## src/rtl/play_area_sched.sv

```systemverilog
// play_area_sched: single-port arbiter for the play_area cell RAM.
// Clients, highest priority first: clear sequencer, VGA scanout, game request port.
// Optional stall statistics counter is enabled with `define SCHED_STATS_EN.
module play_area_sched #(
  parameter int unsigned COLS = 80,
  parameter int unsigned ROWS = 60,
  parameter int unsigned DATA_W = 3,
  parameter logic [DATA_W-1:0] CLEAR_VALUE = '0,
  localparam int unsigned XW = $clog2(COLS),
  localparam int unsigned YW = $clog2(ROWS)
) (
  input  logic              clk,
  input  logic              reset,
  input  logic              i_clear_start,
  output logic              o_clear_busy,
  output logic              o_clear_done,
  input  logic              i_scan_active,
  input  logic [XW-1:0]     i_scan_x,
  input  logic [YW-1:0]     i_scan_y,
  output logic [DATA_W-1:0] o_scan_data,
  input  logic              i_req_valid,
  output logic              o_req_ready,
  input  logic              i_req_write,
  input  logic [XW-1:0]     i_req_x,
  input  logic [YW-1:0]     i_req_y,
  input  logic [DATA_W-1:0] i_req_wdata,
  output logic              o_rsp_valid,
  output logic [DATA_W-1:0] o_rsp_rdata,
`ifdef SCHED_STATS_EN
  output logic [15:0]       o_stall_count,
`endif
  output logic [XW-1:0]     o_ram_x,
  output logic [YW-1:0]     o_ram_y,
  output logic              o_ram_we,
  output logic [DATA_W-1:0] o_ram_wdata,
  input  logic [DATA_W-1:0] i_ram_rdata
);

  typedef enum logic [0:0] {StClear, StRun} state_e;

  state_e        r_state, w_state_next;
  logic [XW-1:0] r_clr_x, w_clr_x_next;
  logic [YW-1:0] r_clr_y, w_clr_y_next;
  logic          r_clear_done, w_clear_done_next;
  logic          r_scan_rd, w_scan_rd_next;
  logic          r_rsp_pend, w_rsp_pend_next;
  logic          r_rsp_oob, w_rsp_oob_next;
  logic [XW-1:0] r_last_x;
  logic [YW-1:0] r_last_y;

  logic w_req_in_range;
  logic w_clr_last_x;
  logic w_clr_last_y;

  assign w_req_in_range = (i_req_x < XW'(COLS)) && (i_req_y < YW'(ROWS));
  assign w_clr_last_x   = (r_clr_x == XW'(COLS - 1));
  assign w_clr_last_y   = (r_clr_y == YW'(ROWS - 1));

  // Next-state and RAM port arbitration.
  always_comb begin
    w_state_next      = r_state;
    w_clr_x_next      = r_clr_x;
    w_clr_y_next      = r_clr_y;
    w_clear_done_next = 1'b0;
    w_scan_rd_next    = 1'b0;
    w_rsp_pend_next   = 1'b0;
    w_rsp_oob_next    = 1'b0;
    o_ram_x           = r_last_x;
    o_ram_y           = r_last_y;
    o_ram_we          = 1'b0;
    o_ram_wdata       = '0;
    o_req_ready       = 1'b0;

    unique case (r_state)
      StClear: begin
        o_ram_x     = r_clr_x;
        o_ram_y     = r_clr_y;
        o_ram_we    = 1'b1;
        o_ram_wdata = CLEAR_VALUE;
        if (w_clr_last_x) begin
          w_clr_x_next = '0;
          if (w_clr_last_y) begin
            w_clr_y_next      = '0;
            w_state_next      = StRun;
            w_clear_done_next = 1'b1;
          end else begin
            w_clr_y_next = r_clr_y + 1'b1;
          end
        end else begin
          w_clr_x_next = r_clr_x + 1'b1;
        end
      end
      StRun: begin
        if (i_clear_start) begin
          w_state_next = StClear;
          w_clr_x_next = '0;
          w_clr_y_next = '0;
        end
        if (i_scan_active) begin
          o_ram_x        = i_scan_x;
          o_ram_y        = i_scan_y;
          w_scan_rd_next = 1'b1;
        end else if (!i_clear_start) begin
          o_req_ready = 1'b1;
          if (i_req_valid) begin
            o_ram_x = i_req_x;
            o_ram_y = i_req_y;
            if (i_req_write) begin
              // Out-of-range writes are accepted but never reach the RAM.
              o_ram_we    = w_req_in_range;
              o_ram_wdata = i_req_wdata;
            end else begin
              w_rsp_pend_next = 1'b1;
              w_rsp_oob_next  = !w_req_in_range;
            end
          end
        end
      end
    endcase

    // Reset is synchronous, so the reset cycle itself must be kept quiet.
    if (reset) begin
      o_ram_we    = 1'b0;
      o_req_ready = 1'b0;
    end
  end

  // State, clear pointer, read tracking and held address registers.
  always_ff @(posedge clk) begin
    if (reset) begin
      r_state      <= StClear;
      r_clr_x      <= '0;
      r_clr_y      <= '0;
      r_clear_done <= 1'b0;
      r_scan_rd    <= 1'b0;
      r_rsp_pend   <= 1'b0;
      r_rsp_oob    <= 1'b0;
      r_last_x     <= '0;
      r_last_y     <= '0;
    end else begin
      r_state      <= w_state_next;
      r_clr_x      <= w_clr_x_next;
      r_clr_y      <= w_clr_y_next;
      r_clear_done <= w_clear_done_next;
      r_scan_rd    <= w_scan_rd_next;
      r_rsp_pend   <= w_rsp_pend_next;
      r_rsp_oob    <= w_rsp_oob_next;
      r_last_x     <= o_ram_x;
      r_last_y     <= o_ram_y;
    end
  end

  // Status and read-data outputs, all forced idle in the reset cycle.
  always_comb begin
    o_clear_busy = reset || (r_state == StClear);
    o_clear_done = r_clear_done && !reset;
    o_rsp_valid  = r_rsp_pend && !reset;
    o_rsp_rdata  = (o_rsp_valid && !r_rsp_oob) ? i_ram_rdata : '0;
    o_scan_data  = (r_scan_rd && (r_state == StRun) && !reset) ? i_ram_rdata : '0;
  end

`ifdef SCHED_STATS_EN
  logic [15:0] r_stall_count;

  // Saturating count of cycles a request waited without being accepted.
  always_ff @(posedge clk) begin
    if (reset) begin
      r_stall_count <= '0;
    end else if (i_req_valid && !o_req_ready && (r_stall_count != 16'hFFFF)) begin
      r_stall_count <= r_stall_count + 16'd1;
    end
  end

  assign o_stall_count = r_stall_count;
`endif

endmodule

```

## config.mk

```make
export PLATFORM = ihp-sg13g2
export DESIGN_NAME = play_area_sched
export DESIGN_NICKNAME = d
export VERILOG_FILES = /design/src/rtl/play_area_sched.sv
export SDC_FILE = /design/constraint.sdc
export NUM_CORES = 1
export LEC_CHECK = 0
export ABC_AREA = 1
export BUFFER_PORTS_ARGS = -buffer_cell sg13g2_buf_4
export CORE_MARGIN = 25
export CORE_UTILIZATION = 45
export DETAILED_ROUTE_END_ITERATION = 8
export GPL_ROUTABILITY_DRIVEN = 0
export HOLD_SLACK_MARGIN = 0.05
export PLACE_DENSITY = 0.74
export SYNTH_ARGS = -nofsm -noshare
export SYNTH_HDL_FRONTEND = slang
export SYNTH_SLANG_ARGS = --single-unit
```

## constraint.sdc

```tcl
create_clock -name clk -period 1 [get_ports clk]
set_input_delay 0 -clock clk [delete_from_list [all_inputs] [get_ports clk]]
set_output_delay 0 -clock clk [all_outputs]
set_load 0.03 [all_outputs]
```

======== Word-level counts from Yosys, hierarchy flattened ========
Cells that the tools add are included.
operators by class
  $lt $le $gt $ge ......................... 2
  bitwise operators ....................... 2
  add/subtract/negate cells ............... 2
  mux-type cells .......................... 37
  eq/ne operators ......................... 4
  reductions and logical operators ........ 15
operator list
  cell                                                            count
  6-bit 2-to-1 mux                                                6
  7-bit 2-to-1 mux                                                5
  7-bit one-hot mux with 2 select lines                           2
  6-bit one-hot mux with 2 select lines                           2
  3-bit 2-to-1 mux                                                6
  1-bit 2-to-1 mux                                                13
  7-bit by 1-bit adder with 7-bit output (second input constant)  1
  7-bit == test (second input constant)                           1
  7-bit less-than comparator (second input constant)              1
  6-bit by 1-bit adder with 6-bit output (second input constant)  1
  6-bit == test (second input constant)                           1
  1-bit logical AND                                               6
  6-bit less-than comparator (second input constant)              1
  3-bit one-hot mux with 2 select lines                           1
  6-bit OR reduction                                              1
  5-bit OR reduction                                              1
  2-bit != test (second input constant)                           2
  1-bit one-hot mux with 2 select lines                           2
  2-bit OR reduction                                              2
  1-bit zero test                                                 3
  1-bit inverter                                                  2
  2-bit AND reduction                                             1
  1-bit logical OR                                                1
word-level totals
  bits of input ports ..................... 38
  word-level logic and storage cells ...... 71
  flip-flop bits (word level) ............. 31

======== Longest topological paths before layout ========
Gate-level depths: netlist (run 1).
  depth after elaboration ................. 8
  depth in mapped cells ................... 7

======== Worst setup path after synthesis (run 1) ========
No wires, ideal clock.
  path type ............................... reg2reg
  from .................................... reg r_state
  to ...................................... reg r_last_x[0]
  clock period less this slack ............ 1,105 ps
  data required time ...................... 879 ps
  stages on the path, launching flop included .. 7
  setup slack ............................. -105 ps
  path buffers ............................ 0
  arrival ................................. 985 ps
  cell sequence ........................... dfrbpq_1 -> inv_1 -> nor2_2 -> inv_1 -> nor3_1 -> nor3_1 -> and2_1
between the ends
  longest elaborated chain between the ends .. 2
RTL lines
  element                                  line  RTL
  from (decl)                              41    state_e r_state, w_state_next;
  from (signal assigned)                   131   r_state <= StClear;
  from (signal assigned)                   141   r_state <= w_state_next;
  1-bit inverter                           --
  7-bit one-hot mux with 2 select lines *  74    unique case (r_state)
  net o_ram_x[0]                           32    output logic [XW-1:0] o_ram_x,
  to (signal assigned)                     148   r_last_x <= o_ram_x;
  to (decl)                                48    logic [XW-1:0] r_last_x;
Mark *: on every way through the listed nets, which the timed path passes. The rest lies on a longest branch.
A chain may end at the register's enable or synchronous reset.

======== Worst setup path after layout (run 1) ========
  from .................................... in i_scan_active
  to ...................................... out o_ram_y[3]
between the ends
  longest elaborated chain between the ends .. 2
RTL lines
  element                                line  RTL
  from (decl)                            17    input logic i_scan_active,
  6-bit 2-to-1 mux                       99    if (i_scan_active) begin
  6-bit one-hot mux with 2 select lines  74
  to (decl)                              33    output logic [YW-1:0] o_ram_y,
No other way between the ends.

==> summary.md, run 1 <==
| Metric | Value |
|---|---|
| Initial Util | `0.4716` |
| Power per cell area | `469.1 nW/um^2` |
| CP Capture Type | `output port` |
| Run status | `finished, violations left` |
| Worst r2r path cells | `6` |
| Cell count of the worst hold path | `3` |
| Pins over their fanout limit | `0` |
| Tightest Hold Check Type | `primary input to flop` |
| TritonCTS Buffers | `9` |
| WL final | `between 9000 and 10000 um` |
| CTS max path bufs | `2` |
| Fin Hold WS | `approximately 0.056 ns` |
| Area after DPL | `4701 um^2` |
| Number of cells on the critical path | `9` |
| Row count | `22` |
| Clk sinks | `31` |
| Initial DRC count | `141` |
| Highest clock rate | `0.9743 GHz` |
| Post-Syn Instances | `252` |
| Skew-Pair Late Insertion Delay | `around 0.22 ns` |
| ANT cells | `0` |
| Drt first pass iters | `4` |
| Setup crit end | `o_ram_y[3]` |
| Die area | `18640 um^2` |
| Grt ovf | `0` |
| Area growth syn-to-layout | `62.36%` |
| Root buffer cell | `buf_4` |
| Failing checks | `negative setup slack` |
| CP Class | `primary input to output port` |
| H-tree level count | `3` |
| Synth Cell Area | `3369 um^2` |
| Crit path DAT | `1.03 ns` |
| Max Cap Viol | `0` |
| Unrepaired setup endpoints after global routing | `true` |
| Worst Path Required | `1.00 ns` |
| Count leader, synth | `nand2_1` |
| Critical-path top delay cell | `dlygate4sd3_1` |
| Nets | `441` |
| Setup ws final | `-0.02640 ns` |
| Largest net degree at the start of global routing | `9` |
| Reg power frac | `0.662` |
| Initial antenna violation count | `0` |
| Worst-path cell chain | `dlygate4sd3_1, buf_4, nor2_2, inv_2, buf_8, a21oi_1, o21ai_1, nand2_2, buf_8` |
| P_int | `2.154 mW` |
| Reg-to-Reg Start | `r_clr_x[0]` |
| Detailed placer's ending HPWL | `7103 um` |
| Placed cell count | `approximately 370` |
| Tapcells | `0` |
| Fin util | `0.7656` |
| Die Wd | `136.5 um` |
| Largest area contributor in the netlist | `dfrbpq_1` |
| Post-DRT Antenna Nets | `0` |
| Number of distinct library cells after synthesis | `24` |
| Critical path buffer and inverter count | `5` |
| Startpoint types | `primary input` |
| Via-to-Cell Ratio | `around 5.3` |
| Layout Skew | `roughly 0.0046 ns` |
| RR Endpoint | `r_state` |
| Final Non-Filler Cells | `402` |
| #FFs+latches synth | `31` |
| Clock-pin slew on the worst setup and hold paths | `0.04 ns` |
| CP Max Fanout | `6` |
| Area of the core | `7145 um^2` |
| Slew headroom | `0.9147` |
| Beginning of the critical path | `i_scan_active` |
| Synth top area share | `0.4508` |
| Top post-synthesis cells by area | `dfrbpq_1 (45%), nand2_1 (8.4%), a21oi_1 (6.7%)` |
| Worst stage delay on the critical path | `0.38 ns` |
| Maximum vdd drop | `5384 uV` |
| Wirelength per Cell | `roughly 23 um` |
| R2r setup slk | `0 ns` |
| Share of cells above drive strength 1 | `0.3408` |
| CP top delay family | `buffers and inverters` |
| Most used cell, CP | `buf_8` |
| Number of synthesis warnings | `1` |
| Vias | `between 2000 and 2500` |
| Final instance area | `around 5500 um^2` |
| NetSw | `just over 0.4 mW` |
| Post-route total power | `2.566 mW` |
| Max Slew Vio Count | `0` |
| Combinational share of power | `0.092` |
| Tightest Pin Transition | `0.2139 ns` |
| Clock Power Share | `0.246` |
| Avg Cell Area, Syn | `13.37 um^2` |
| Ports | `65` |
| Final Hold Fails | `0` |
| CTS tree | `built` |
| Die Height | `between 100 and 150 um` |
| Sw frac | `0.1603` |
| First-pass GRT wire length | `approximately 13000 um` |
| Final Setup Violations | `11` |
| Leakage | `154.8 nW` |
| Synth Flop Type | `dfrbpq_1` |
| Setup TNS | `-0.1185 ns` |
| IO Port Bufs | `64` |
| Most instantiated cells after synthesis | `nand2_1 (39), dfrbpq_1 (31), inv_1 (30), nor2_1 (26), a21oi_1 (25)` |
| All-Layer GR Usage | `0.06528` |
| Via count of the first global-routing pass | `2047` |
| Setup WS pre-CTS | `0.01711 ns` |
| Post-synthesis sequential area ratio | `0.4508` |
| Final worst-path cycle share | `1.026` |
| Period minus WS final | `1.026 ns` |
| # DRC | `0` |
-- per-layer routing --
| metal | GRT usage | vias to the layer above | wire [um] |
|---|---|---|---|
| Metal2 | 0.1693 | 955 | 5050 |
| Metal3 | 0.09986 | 53 | 3838 |
| Metal1 | - | 1129 | - |
| Metal5 | 0 | - | 17 |
| Metal4 | 0 | 2 | 337 |
-- layout by cell type, fill, tap and decap left out --
cell type      netlist  final
buf_4                0     66
buf_1                7     34
tiehi                1     31
inv_1               30     27
dfrbpq_1            31     26
nand2_1             39     24
nor2_1              26     22
nand2_2              2     17
buf_8                0     16
a22oi_1             15     15
a21oi_1             25     15
nand3_1             13     13
o21ai_1             12     12
a21oi_2              0     10
nand2b_1             9      9
dlygate4sd3_1        0      9
nor2_2               3      7
nor2b_1              8      7
nor3_1               9      5
nor3_2               1      5
dfrbpq_2             0      5
buf_2                3      4
inv_2                1      3
and3_1               3      3
nor4_1               4      3
xnor2_1              3      3
and2_1               3      3
inv_4                0      2
a21o_1               2      2
nand4_1              2      2
nor2b_2              0      1
nor4_2               0      1
-- logic make-up (layout without fill, tap and decap cells) --
kind of cell / after synthesis / after routing / share of synthesized area
buf+inv: 41 / 161 / 0.07379
other cells: 1 / 31 / 0.002154
xor+xnor: 3 / 3 / 0.01293
simple gates: 122 / 122 / 0.3048
flops: 31 / 31 / 0.4508
compound gates: 54 / 54 / 0.1555
-- state kept, by name (all words and copies together), names as in the netlist --
register / flops
r_last_y: 6
r_rsp_oob: 1
r_scan_rd: 1
r_clr_y: 6
r_clear_done: 1
r_clr_x: 7
r_state: 1
r_last_x: 7
r_rsp_pend: 1
-- worst register-to-register path, stage delays in order (launching register included) --
cell      delay [ns]
dfrbpq_2        0.21
nand2_2         0.08
nor3_2          0.12
buf_2           0.13
nand2_1         0.09
nor3_1          0.14
a21o_1          0.14
-- power groups by stage --
stage	sequential, mW	clock [mW]	combinational [mW]
detailed placement	1.71	0	0.201
finish	1.70	0.630	0.237
CTS	1.70	0.646	0.221
global route	1.70	0.704	0.257
global placement	1.71	0	0.200
floorplan	1.71	0	0.0823
-- repair_timing --
| item | CTS | global route |
|---|---|---|
| endpoints found under the setup margin | 20 | 31 |
| hold endpoints to repair | 9 | 1 |
| setup buffers | 6 | 12 |
| hold buffers | 8 | 1 |
| pin swaps | 8 | 24 |
| resized for setup | 26 | 44 |
-- worst min path at each step --
stage | endpoint | slack (ns) | start
2_1_floorplan | r_rsp_pend | 0.07 | i_req_write
3_3_place_gp | r_rsp_pend | 0.15 | i_req_write
3_5_place_dp | r_rsp_pend | 0.16 | i_req_write
4_1_cts | r_last_x[0] | 0.06 | reset
5_1_grt | r_last_y[1] | 0.05 | i_req_y[1]
6_report | r_last_x[0] | 0.06 | reset
-- final cells by class --
class / instances / area, um^2
Multi-Input combinational cell: 179 / 1762
Fill cell: 305 / 1675
Timing Repair Buffer: 120 / 1635
Sequential cell: 31 / 1528
Tie cell: 31 / 225.0
Inverter: 31 / 185.1
Clock buffer: 9 / 130.6
Clock inverter: 1 / 5.443
(Power assumes the default switching activity.)
==> run 2: changes to the inputs <==
- ABC_AREA: 1 -> 0
- HOLD_SLACK_MARGIN: 0.05 -> 0.06
- PLACE_DENSITY: 0.74 -> 0.73
==> run 2 against run 1 <==
Net effect:
- the flow now finishes without violations
- setup slack improved by 0.031 ns
- final cell count fell by 4.7%
- non-clock buffer count fell by 6
- first-iteration DRC count fell by 11%
- register-to-register slack barely moved
- clock power rose by 15%
- sequential cell count did not move
- via count fell by 4.0%
- total power rose by 11%
- critical path depth fell by 4
- die area rose by 6.9%
- synthesized cell count fell by 6.0%
==> summary.md, run 2 <==
| Metric | Value |
|---|---|
| CTS tree | `built` |
| CP Max Fanout | `4 (-2)` |
| Commonest non-fill, non-tap cells in the layout | `buf_4 (70), buf_1 (34), tiehi (31)` |
| P_int | `2.346 mW (+8.9%)` |
| Clock Power Share | `0.254 (+0.008)` |
| Critical-path top delay cell | `or4_1` |
| Most used cell, CP | `or4_1` |
| Clk sinks | `31 (unchanged)` |
| Worst r2r path cells | `5 (-1)` |
| Tapcells | `0 (unchanged)` |
| First-pass GRT wire length | `13740 um (+3.9%)` |
| Worst stage delay on the critical path | `0.22 ns (-0.16 ns)` |
| Vias | `2053 (-4.0%)` |
| Final Non-Filler Cells | `383 (-4.7%)` |
| Share of cells above drive strength 1 | `0.2977 (-0.04315)` |
| Largest net degree at the start of global routing | `9 (unchanged)` |
| Combinational share of power | `0.137 (+0.045)` |
| Worst Path Required | `1.10 ns (+0.10 ns)` |
| Nets | `416 (-5.7%)` |
| Ports | `65 (unchanged)` |
| Row count | `23 (+4.5%)` |
| Fillers | `401 (+31%)` |
| TritonCTS Buffers | `9 (unchanged)` |
| Area growth syn-to-layout | `49.68%` |
| H-tree level count | `3 (unchanged)` |
| Run status | `finished, final reports clean` |
| Number of distinct library cells after synthesis | `28 (+17%)` |
| Grt ovf | `0 (unchanged)` |
| IO Port Bufs | `64 (unchanged)` |
| ANT cells | `0 (unchanged)` |
| Post-synthesis sequential area ratio | `0.4061 (-0.04467)` |
| Pins over their fanout limit | `0 (unchanged)` |
| # DRC | `0 (unchanged)` |
| Via count of the first global-routing pass | `2119 (+3.5%)` |
| Slew headroom | `0.9260 (+0.01134)` |
| Post-DRT Antenna Nets | `0 (unchanged)` |
| Sw frac | `0.1774 (+0.01709)` |
| All-Layer GR Usage | `0.06337 (-0.001917)` |
| Number of cells on the critical path | `5 (-4)` |
| Setup crit end | `r_state` |
| NetSw | `0.5060 mW (+23%)` |
| Count leader, synth | `dfrbpq_1` |
| Mux share of post-synthesis cell area | `0.1310 (+0.1310)` |
| Area after DPL | `5108 um^2 (+8.6%)` |
| Clock-pin slew on the worst setup and hold paths | `0.04 ns (about the same)` |
| Highest clock rate | `1.004 GHz (+3.1%)` |
| RR Endpoint | `r_state` |
| Worst-path cell chain | `nand4_1, buf_2, or4_1, or4_1, a21oi_1` |
| Via-to-Cell Ratio | `5.360 (+0.74%)` |
| Post-route total power | `2.852 mW (+11%)` |
| Die Wd | `141.2 um (+3.4%)` |
| Crit path DAT | `1.10 ns (+0.07 ns)` |
| Number of synthesis warnings | `1 (unchanged)` |
| Biggest regs | `r_clr_x: 7 flops, r_last_x: 7 flops` |
| #FFs+latches synth | `31 (unchanged)` |
| Synth Flop Type | `dfrbpq_1` |
| Period minus WS final | `0.9956 ns (-0.03084 ns)` |
| Die Height | `141.2 um (+3.4%)` |
| Wirelength per Cell | `23.90 um (+3.9%)` |
| Synth Cell Area | `3739 um^2 (+11%)` |
| WL final | `9152 um (-1.0%)` |
| Max Slew Vio Count | `0 (unchanged)` |
| Leakage | `182.7 nW (+18%)` |
| Skew-Pair Late Insertion Delay | `0.23 ns (about the same)` |
| Top post-synthesis cells by area | `dfrbpq_1 (41%), mux2_1 (13%), a21o_1 (8.2%)` |
| Final Hold Fails | `0 (unchanged)` |
| Post-synthesis compound-gate area fraction | `0.1513 (-0.004137)` |
| Final instance area | `5597 um^2 (+2.3%)` |
| Simple-gate portion of the synthesized area | `0.2703 (-0.03458)` |
| Area of the core | `7887 um^2 (+10%)` |
| Die area | `19930 um^2 (+6.9%)` |
| Layout Skew | `0.008949 ns (+0.004306 ns)` |
| Tightest Pin Transition | `0.1854 ns (-0.02844 ns)` |
| Initial DRC count | `125 (-11%)` |
| Post-Syn Instances | `237 (-6.0%)` |
| Main combinational cell family by area after synthesis | `simple AND/OR/NAND/NOR gates` |
| Reg-to-Reg Start | `r_clr_x[3]` |
| Reg power frac | `0.609 (-0.053)` |
| Initial antenna violation count | `0 (unchanged)` |
| Beginning of the critical path | `r_clr_x[3]` |
| Initial Util | `0.4741 (+0.002561)` |
| Maximum vdd drop | `4259 uV (-21%)` |
| Startpoint types | `flop` |
| Avg Cell Area, Syn | `15.78 um^2 (+18%)` |
| Detailed placer's ending HPWL | `7365 um (+3.7%)` |
| CP top delay family | `simple AND/OR/NAND/NOR gates` |
| Commonest non-fill, non-tap cell in the layout | `buf_4` |
| Power per cell area | `509.5 nW/um^2 (+8.6%)` |
| R2r setup slk | `0.004 ns (about the same)` |
| Synth top area share | `0.4061 (-0.04467)` |
| Final Setup Violations | `0 (-11)` |
| CTS max path bufs | `2 (unchanged)` |
| CP Class | `flop to flop` |
| Most instantiated cells after synthesis | `dfrbpq_1 (31), mux2_1 (27), nor2b_1 (25), a21o_1 (24), a21oi_1 (14)` |
| CP Capture Type | `flop` |
| Drt first pass iters | `4 (unchanged)` |
| Root buffer cell | `buf_4` |
| Largest area contributor in the netlist | `dfrbpq_1` |
| Critical path buffer and inverter count | `1 (-4)` |
| Max Cap Viol | `0 (unchanged)` |
| XOR/XNOR Fraction of Synth Area | `0.003882 (-0.009044)` |
| Unrepaired setup endpoints after global routing | `true` |
| Placed cell count | `355 (-3.3%)` |
| Tightest Hold Check Type | `primary input to flop` |
| Final worst-path cycle share | `0.9956 (-0.03084)` |
[run 2: cell types whose count changed in the layout (fill, tap and decap cells not counted), sizes merged, moves of 11 or more]
cell / previous run / this run
a21o: 2 / 24
a22oi: 15 / 4
mux2: 0 / 27
inv: 32 / 6
nor2: 29 / 12
a21oi: 25 / 14
nor2b: 8 / 26
nand2: 41 / 6
[run 2: repair_timing]
action                                  4_1_cts  5_1_grt
setup buffers                                 1        9
hold endpoints to repair                      3        0
endpoints found under the setup margin       20       31
gates resized for setup                      12       24
hold buffers                                  5        0
pin swaps                                     0       11
[run 2: power groups by stage]
stage | Sequential [mW] | Combinational [mW] | Clock, mW
after floorplan | 1.76 | 0.193 | 0
after global placement | 1.76 | 0.356 | 0
after detailed placement | 1.76 | 0.362 | 0
after CTS | 1.74 | 0.379 | 0.739
after global routing | 1.74 | 0.424 | 0.811
final | 1.74 | 0.391 | 0.723
[run 2: layout make-up]
cell class | instances | area [um^2] | area share
Clock buffer | 15 | 174.2 | 0.03112
Clock inverter | 1 | 5.443 | 0.0009724
Inverter | 5 | 29.03 | 0.005186
Multi-Input combinational cell | 186 | 2154 | 0.3848
Sequential cell | 31 | 1528 | 0.2729
Tie cell | 31 | 225.0 | 0.04019
Timing Repair Buffer | 114 | 1482 | 0.2648
[run 2: layer usage]
layer | global-route usage | up-vias | wire length [um]
Metal1 | - | 1122 | -
Metal3 | 0.1004 | 13 | 4039
Metal5 | 0 | - | 0
Metal4 | 0 | 0 | 61
Metal2 | 0.1599 | 918 | 5051
[run 2: cell families after synthesis]
family	count (synthesis)
simple gates	106
compound gates	52
flops	31
mux	27
buf+inv	19
xor+xnor	1
other cells	1
[run 2: worst min-delay path by stage]
stage                         startpoint              to  slack [ns]  cells past startpoint
final                        i_scan_y[1]     r_last_y[1]        0.08                      4
after global routing         i_scan_x[3]     r_last_x[3]        0.07                      3
after CTS                    i_scan_y[1]     r_last_y[1]        0.08                      4
after detailed placement     i_req_write      r_rsp_pend        0.21                      3
after global placement    i_req_wdata[1]  o_ram_wdata[1]        0.21                      3
after floorplan           i_req_wdata[0]  o_ram_wdata[0]        0.12                      1
[run 2: metrics by stage]
step | util | hold slack [ns] | worst slack [ns] | setup TNS, ns
4_1_cts | 0.6876 | 0.07832 | 0.002128 | 0
2_1_floorplan | - | 0.1187 | -0.05894 | -0.1010
3_5_place_dp | 0.6476 | 0.2080 | 0.007790 | 0
3_3_place_gp | 0.6476 | 0.2081 | 0.03436 | 0
6_report | 0.7097 | 0.08164 | 0.004432 | 0
5_1_grt | 0.7097 | 0.06502 | -0.07195 | -0.3072
[run 2: tightest hold or removal path: stages]
cell and delay (ns):
buf_4 0.06, nand2b_1 0.07, o21ai_1 0.07, o21ai_1 0.07
==> run 3: changes to the inputs <==
- BUFFER_PORTS_ARGS: -buffer_cell sg13g2_buf_4 -> unset
- DONT_BUFFER_PORTS: unset -> 1
- PLACE_DENSITY: 0.73 -> unset
==> run 3 against run 2 <==
Net effect:
- the flow now finishes with violations (negative hold slack)
- sequential cell count unchanged
- final cell count decreased by 19%
- sequential power about the same
- clock skew decreased by 0.0064 ns
- die area unchanged
- combinational power decreased by 36%
- setup slack improved by 0.022 ns
- global-route usage decreased by 0.34 points
- critical endpoint unchanged
==> summary.md, run 3 (synthesis results as in run 2) <==
| Metric | Value |
|---|---|
| Critical path buffer and inverter count | `1 (unchanged)` |
| Ports | `65 (unchanged)` |
| Setup TNS | `0 ns (unchanged)` |
| Combinational share of power | `0.093 (-0.044)` |
| Beginning of the worst hold path | `reset` |
| Worst r2r path cells | `5 (unchanged)` |
| CTS tree | `built` |
| Highest clock rate | `1.027 GHz (+2.3%)` |
| WL final | `8442 um (-7.8%)` |
| Clock Power Share | `0.261 (+0.007)` |
| Share of cells above drive strength 1 | `0.1677 (-0.1299)` |
| Via count of the first global-routing pass | `1880 (-11%)` |
| Power per cell area | `591.5 nW/um^2 (+16%)` |
| Area growth syn-to-layout | `21.59%` |
| Startpoint types | `flop` |
| Commonest non-fill, non-tap cell in the layout | `tiehi` |
| Post-route total power | `2.689 mW (-5.7%)` |
| # DRC | `0 (unchanged)` |
| Fillers | `445 (+11%)` |
| Fin Hold WS | `-0.1635 ns (-0.2452 ns)` |
| Nets | `344 (-17%)` |
| Leakage | `229.3 nW (+25%)` |
| Detailed placer's ending HPWL | `6620 um (-10%)` |
| Row count | `23 (unchanged)` |
| RR Endpoint | `r_state` |
| Skew-Pair Late Insertion Delay | `0.22 ns (about the same)` |
| Wl on Metal2 | `4582 um (-9.3%)` |
| Critical-path top delay cell | `or4_1` |
| R2r setup slk | `0.03 ns (+0.02 ns)` |
| Run status | `finished, violations left` |
| IO Port Bufs | `0 (-100%)` |
| Final Setup Violations | `0 (unchanged)` |
| Initial DRC count | `112 (-10%)` |
| Period minus WS final | `0.9734 ns (-0.02215 ns)` |
| Reg-to-Reg Start | `r_clr_x[3]` |
| Tightest Hold Check Type | `primary input to flop` |
| CP Capture Type | `flop` |
| Worst-path cell chain | `nand4_1, buf_2, or4_1, or4_1, a21oi_1` |
| Maximum vdd drop | `5104 uV (+20%)` |
| H-tree level count | `3 (unchanged)` |
| Drt first pass iters | `4 (unchanged)` |
| Worst stage delay on the critical path | `0.21 ns (about the same)` |
| Wirelength per Cell | `27.23 um (+14%)` |
| CTS Hold Bufs | `3 (-2)` |
| ANT cells | `0 (unchanged)` |
| Metal3 Wirelength | `3798 um (-6.0%)` |
| Max Slew Vio Count | `0 (unchanged)` |
| Fin util | `0.5765 (-0.1332)` |
| Final Hold Fails | `31 (+31)` |
| Largest net degree at the start of global routing | `35 (+26)` |
| Commonest non-fill, non-tap cells in the layout | `tiehi (31), buf_1 (28), dfrbpq_1 (26)` |
| Tightest Pin Transition | `0.2853 ns (+0.09986 ns)` |
| CP Class | `flop to flop` |
| Slew headroom | `0.8862 (-0.03983)` |
| Crit path DAT | `1.07 ns (-0.03 ns)` |
| Max Cap Viol | `0 (unchanged)` |
| Layout Skew | `0.002500 ns (-0.006449 ns)` |
| P_int | `2.236 mW (-4.7%)` |
| Tapcells | `0 (unchanged)` |
| Clock-pin slew on the worst setup and hold paths | `0.04 ns (about the same)` |
| First-pass GRT wire length | `12870 um (-6.3%)` |
| Grt ovf | `0 (unchanged)` |
| Die area | `19930 um^2 (unchanged)` |
| Root buffer cell | `buf_4` |
| Placed cell count | `290 (-18%)` |
| Final Non-Filler Cells | `310 (-19%)` |
| Most used cell, CP | `or4_1` |
| TritonCTS Buffers | `9 (unchanged)` |
| CP top delay family | `simple AND/OR/NAND/NOR gates` |
| Unrepaired setup endpoints after global routing | `true` |
| Die Wd | `141.2 um (unchanged)` |
| Failing checks | `negative hold slack` |
| CP Max Fanout | `4 (unchanged)` |
| Metal4 WL post-DR | `61 um (unchanged)` |
| CTS max path bufs | `2 (unchanged)` |
| Sw frac | `0.1685 (-0.008953)` |
| Via-to-Cell Ratio | `5.797 (+8.1%)` |
| Initial antenna violation count | `0 (unchanged)` |
| Vias | `1797 (-12%)` |
| Clk sinks | `31 (unchanged)` |
| Die Height | `141.2 um (unchanged)` |
| Post-DRT Antenna Nets | `0 (unchanged)` |
| Biggest regs | `r_clr_x: 7 flops, r_last_x: 7 flops` |
| Initial Util | `0.4741 (unchanged)` |
| Worst Path Required | `1.10 ns (about the same)` |
| Reg power frac | `0.646 (+0.037)` |
| Worst hold endpoint | `r_clr_y[5]` |
| NetSw | `0.4531 mW (-10%)` |
| All-Layer GR Usage | `0.06000 (-0.003365)` |
| Area of the core | `7887 um^2 (unchanged)` |
| Final worst-path cycle share | `0.9734 (-0.02215)` |
| Cell count of the worst hold path | `1 (-3)` |
| Pins over their fanout limit | `0 (unchanged)` |
run 3: stage by stage:
step / setup slack, ns / area (um^2)
finish: 0.02658 / 4547
global route: -0.05077 / 4547
CTS: 0.0005786 / 4433
detailed placement: 0.03169 / 4193
global placement: 0.02824 / 4193
floorplan: -0.05894 / 3972
run 3: power by group through the flow:
stage | clock network, mW | registers (mW) | logic (mW)
2_1_floorplan | 0 | 1.76 | 0.193
3_3_place_gp | 0 | 1.76 | 0.229
3_5_place_dp | 0 | 1.76 | 0.230
4_1_cts | 0.724 | 1.74 | 0.244
5_1_grt | 0.787 | 1.74 | 0.275
6_report | 0.702 | 1.74 | 0.250
run 3: how the worst max path moves through the flow:
stage	startpoint	endpoint	slack, ns	cells past startpoint
2_1_floorplan	r_clr_x[0]	r_state	-0.06	4
3_3_place_gp	r_clr_x[3]	r_state	0.03	5
3_5_place_dp	r_clr_x[3]	r_state	0.03	5
4_1_cts	r_state	o_scan_data[2]	0.0006	4
5_1_grt	r_clr_x[0]	r_state	-0.05	5
6_report	r_clr_x[3]	r_state	0.03	5
run 3: layout make-up:
| type | instances | area (um^2) | area share |
|---|---|---|---|
| multi-input cells | 186 | 2154 | 0.4737 |
| flip-flops and latches | 31 | 1528 | 0.3360 |
| repair buffers | 42 | 440.9 | 0.09697 |
| tie cells | 31 | 225.0 | 0.04948 |
| clock buffers | 14 | 166.9 | 0.03671 |
| inverters | 5 | 27.22 | 0.005986 |
| clock inverters | 1 | 5.443 | 0.001197 |
run 3: metal layers:
metal   vias to the layer above  global-route usage  share of wire
Metal5                        -                   0              0
Metal4                        0                   0         0.0072
Metal3                       11             0.09434           0.45
Metal2                      811              0.1524           0.54
Metal1                      975                   -              -
run 3: what timing repair did:
| action | CTS | global route |
|---|---|---|
| endpoints found under the setup margin | 13 | 23 |
| endpoints found under the hold margin | 31 | 31 |
| gates resized for setup | 12 | 18 |
| pin swaps | 0 | 8 |
| setup buffers | 0 | 3 |
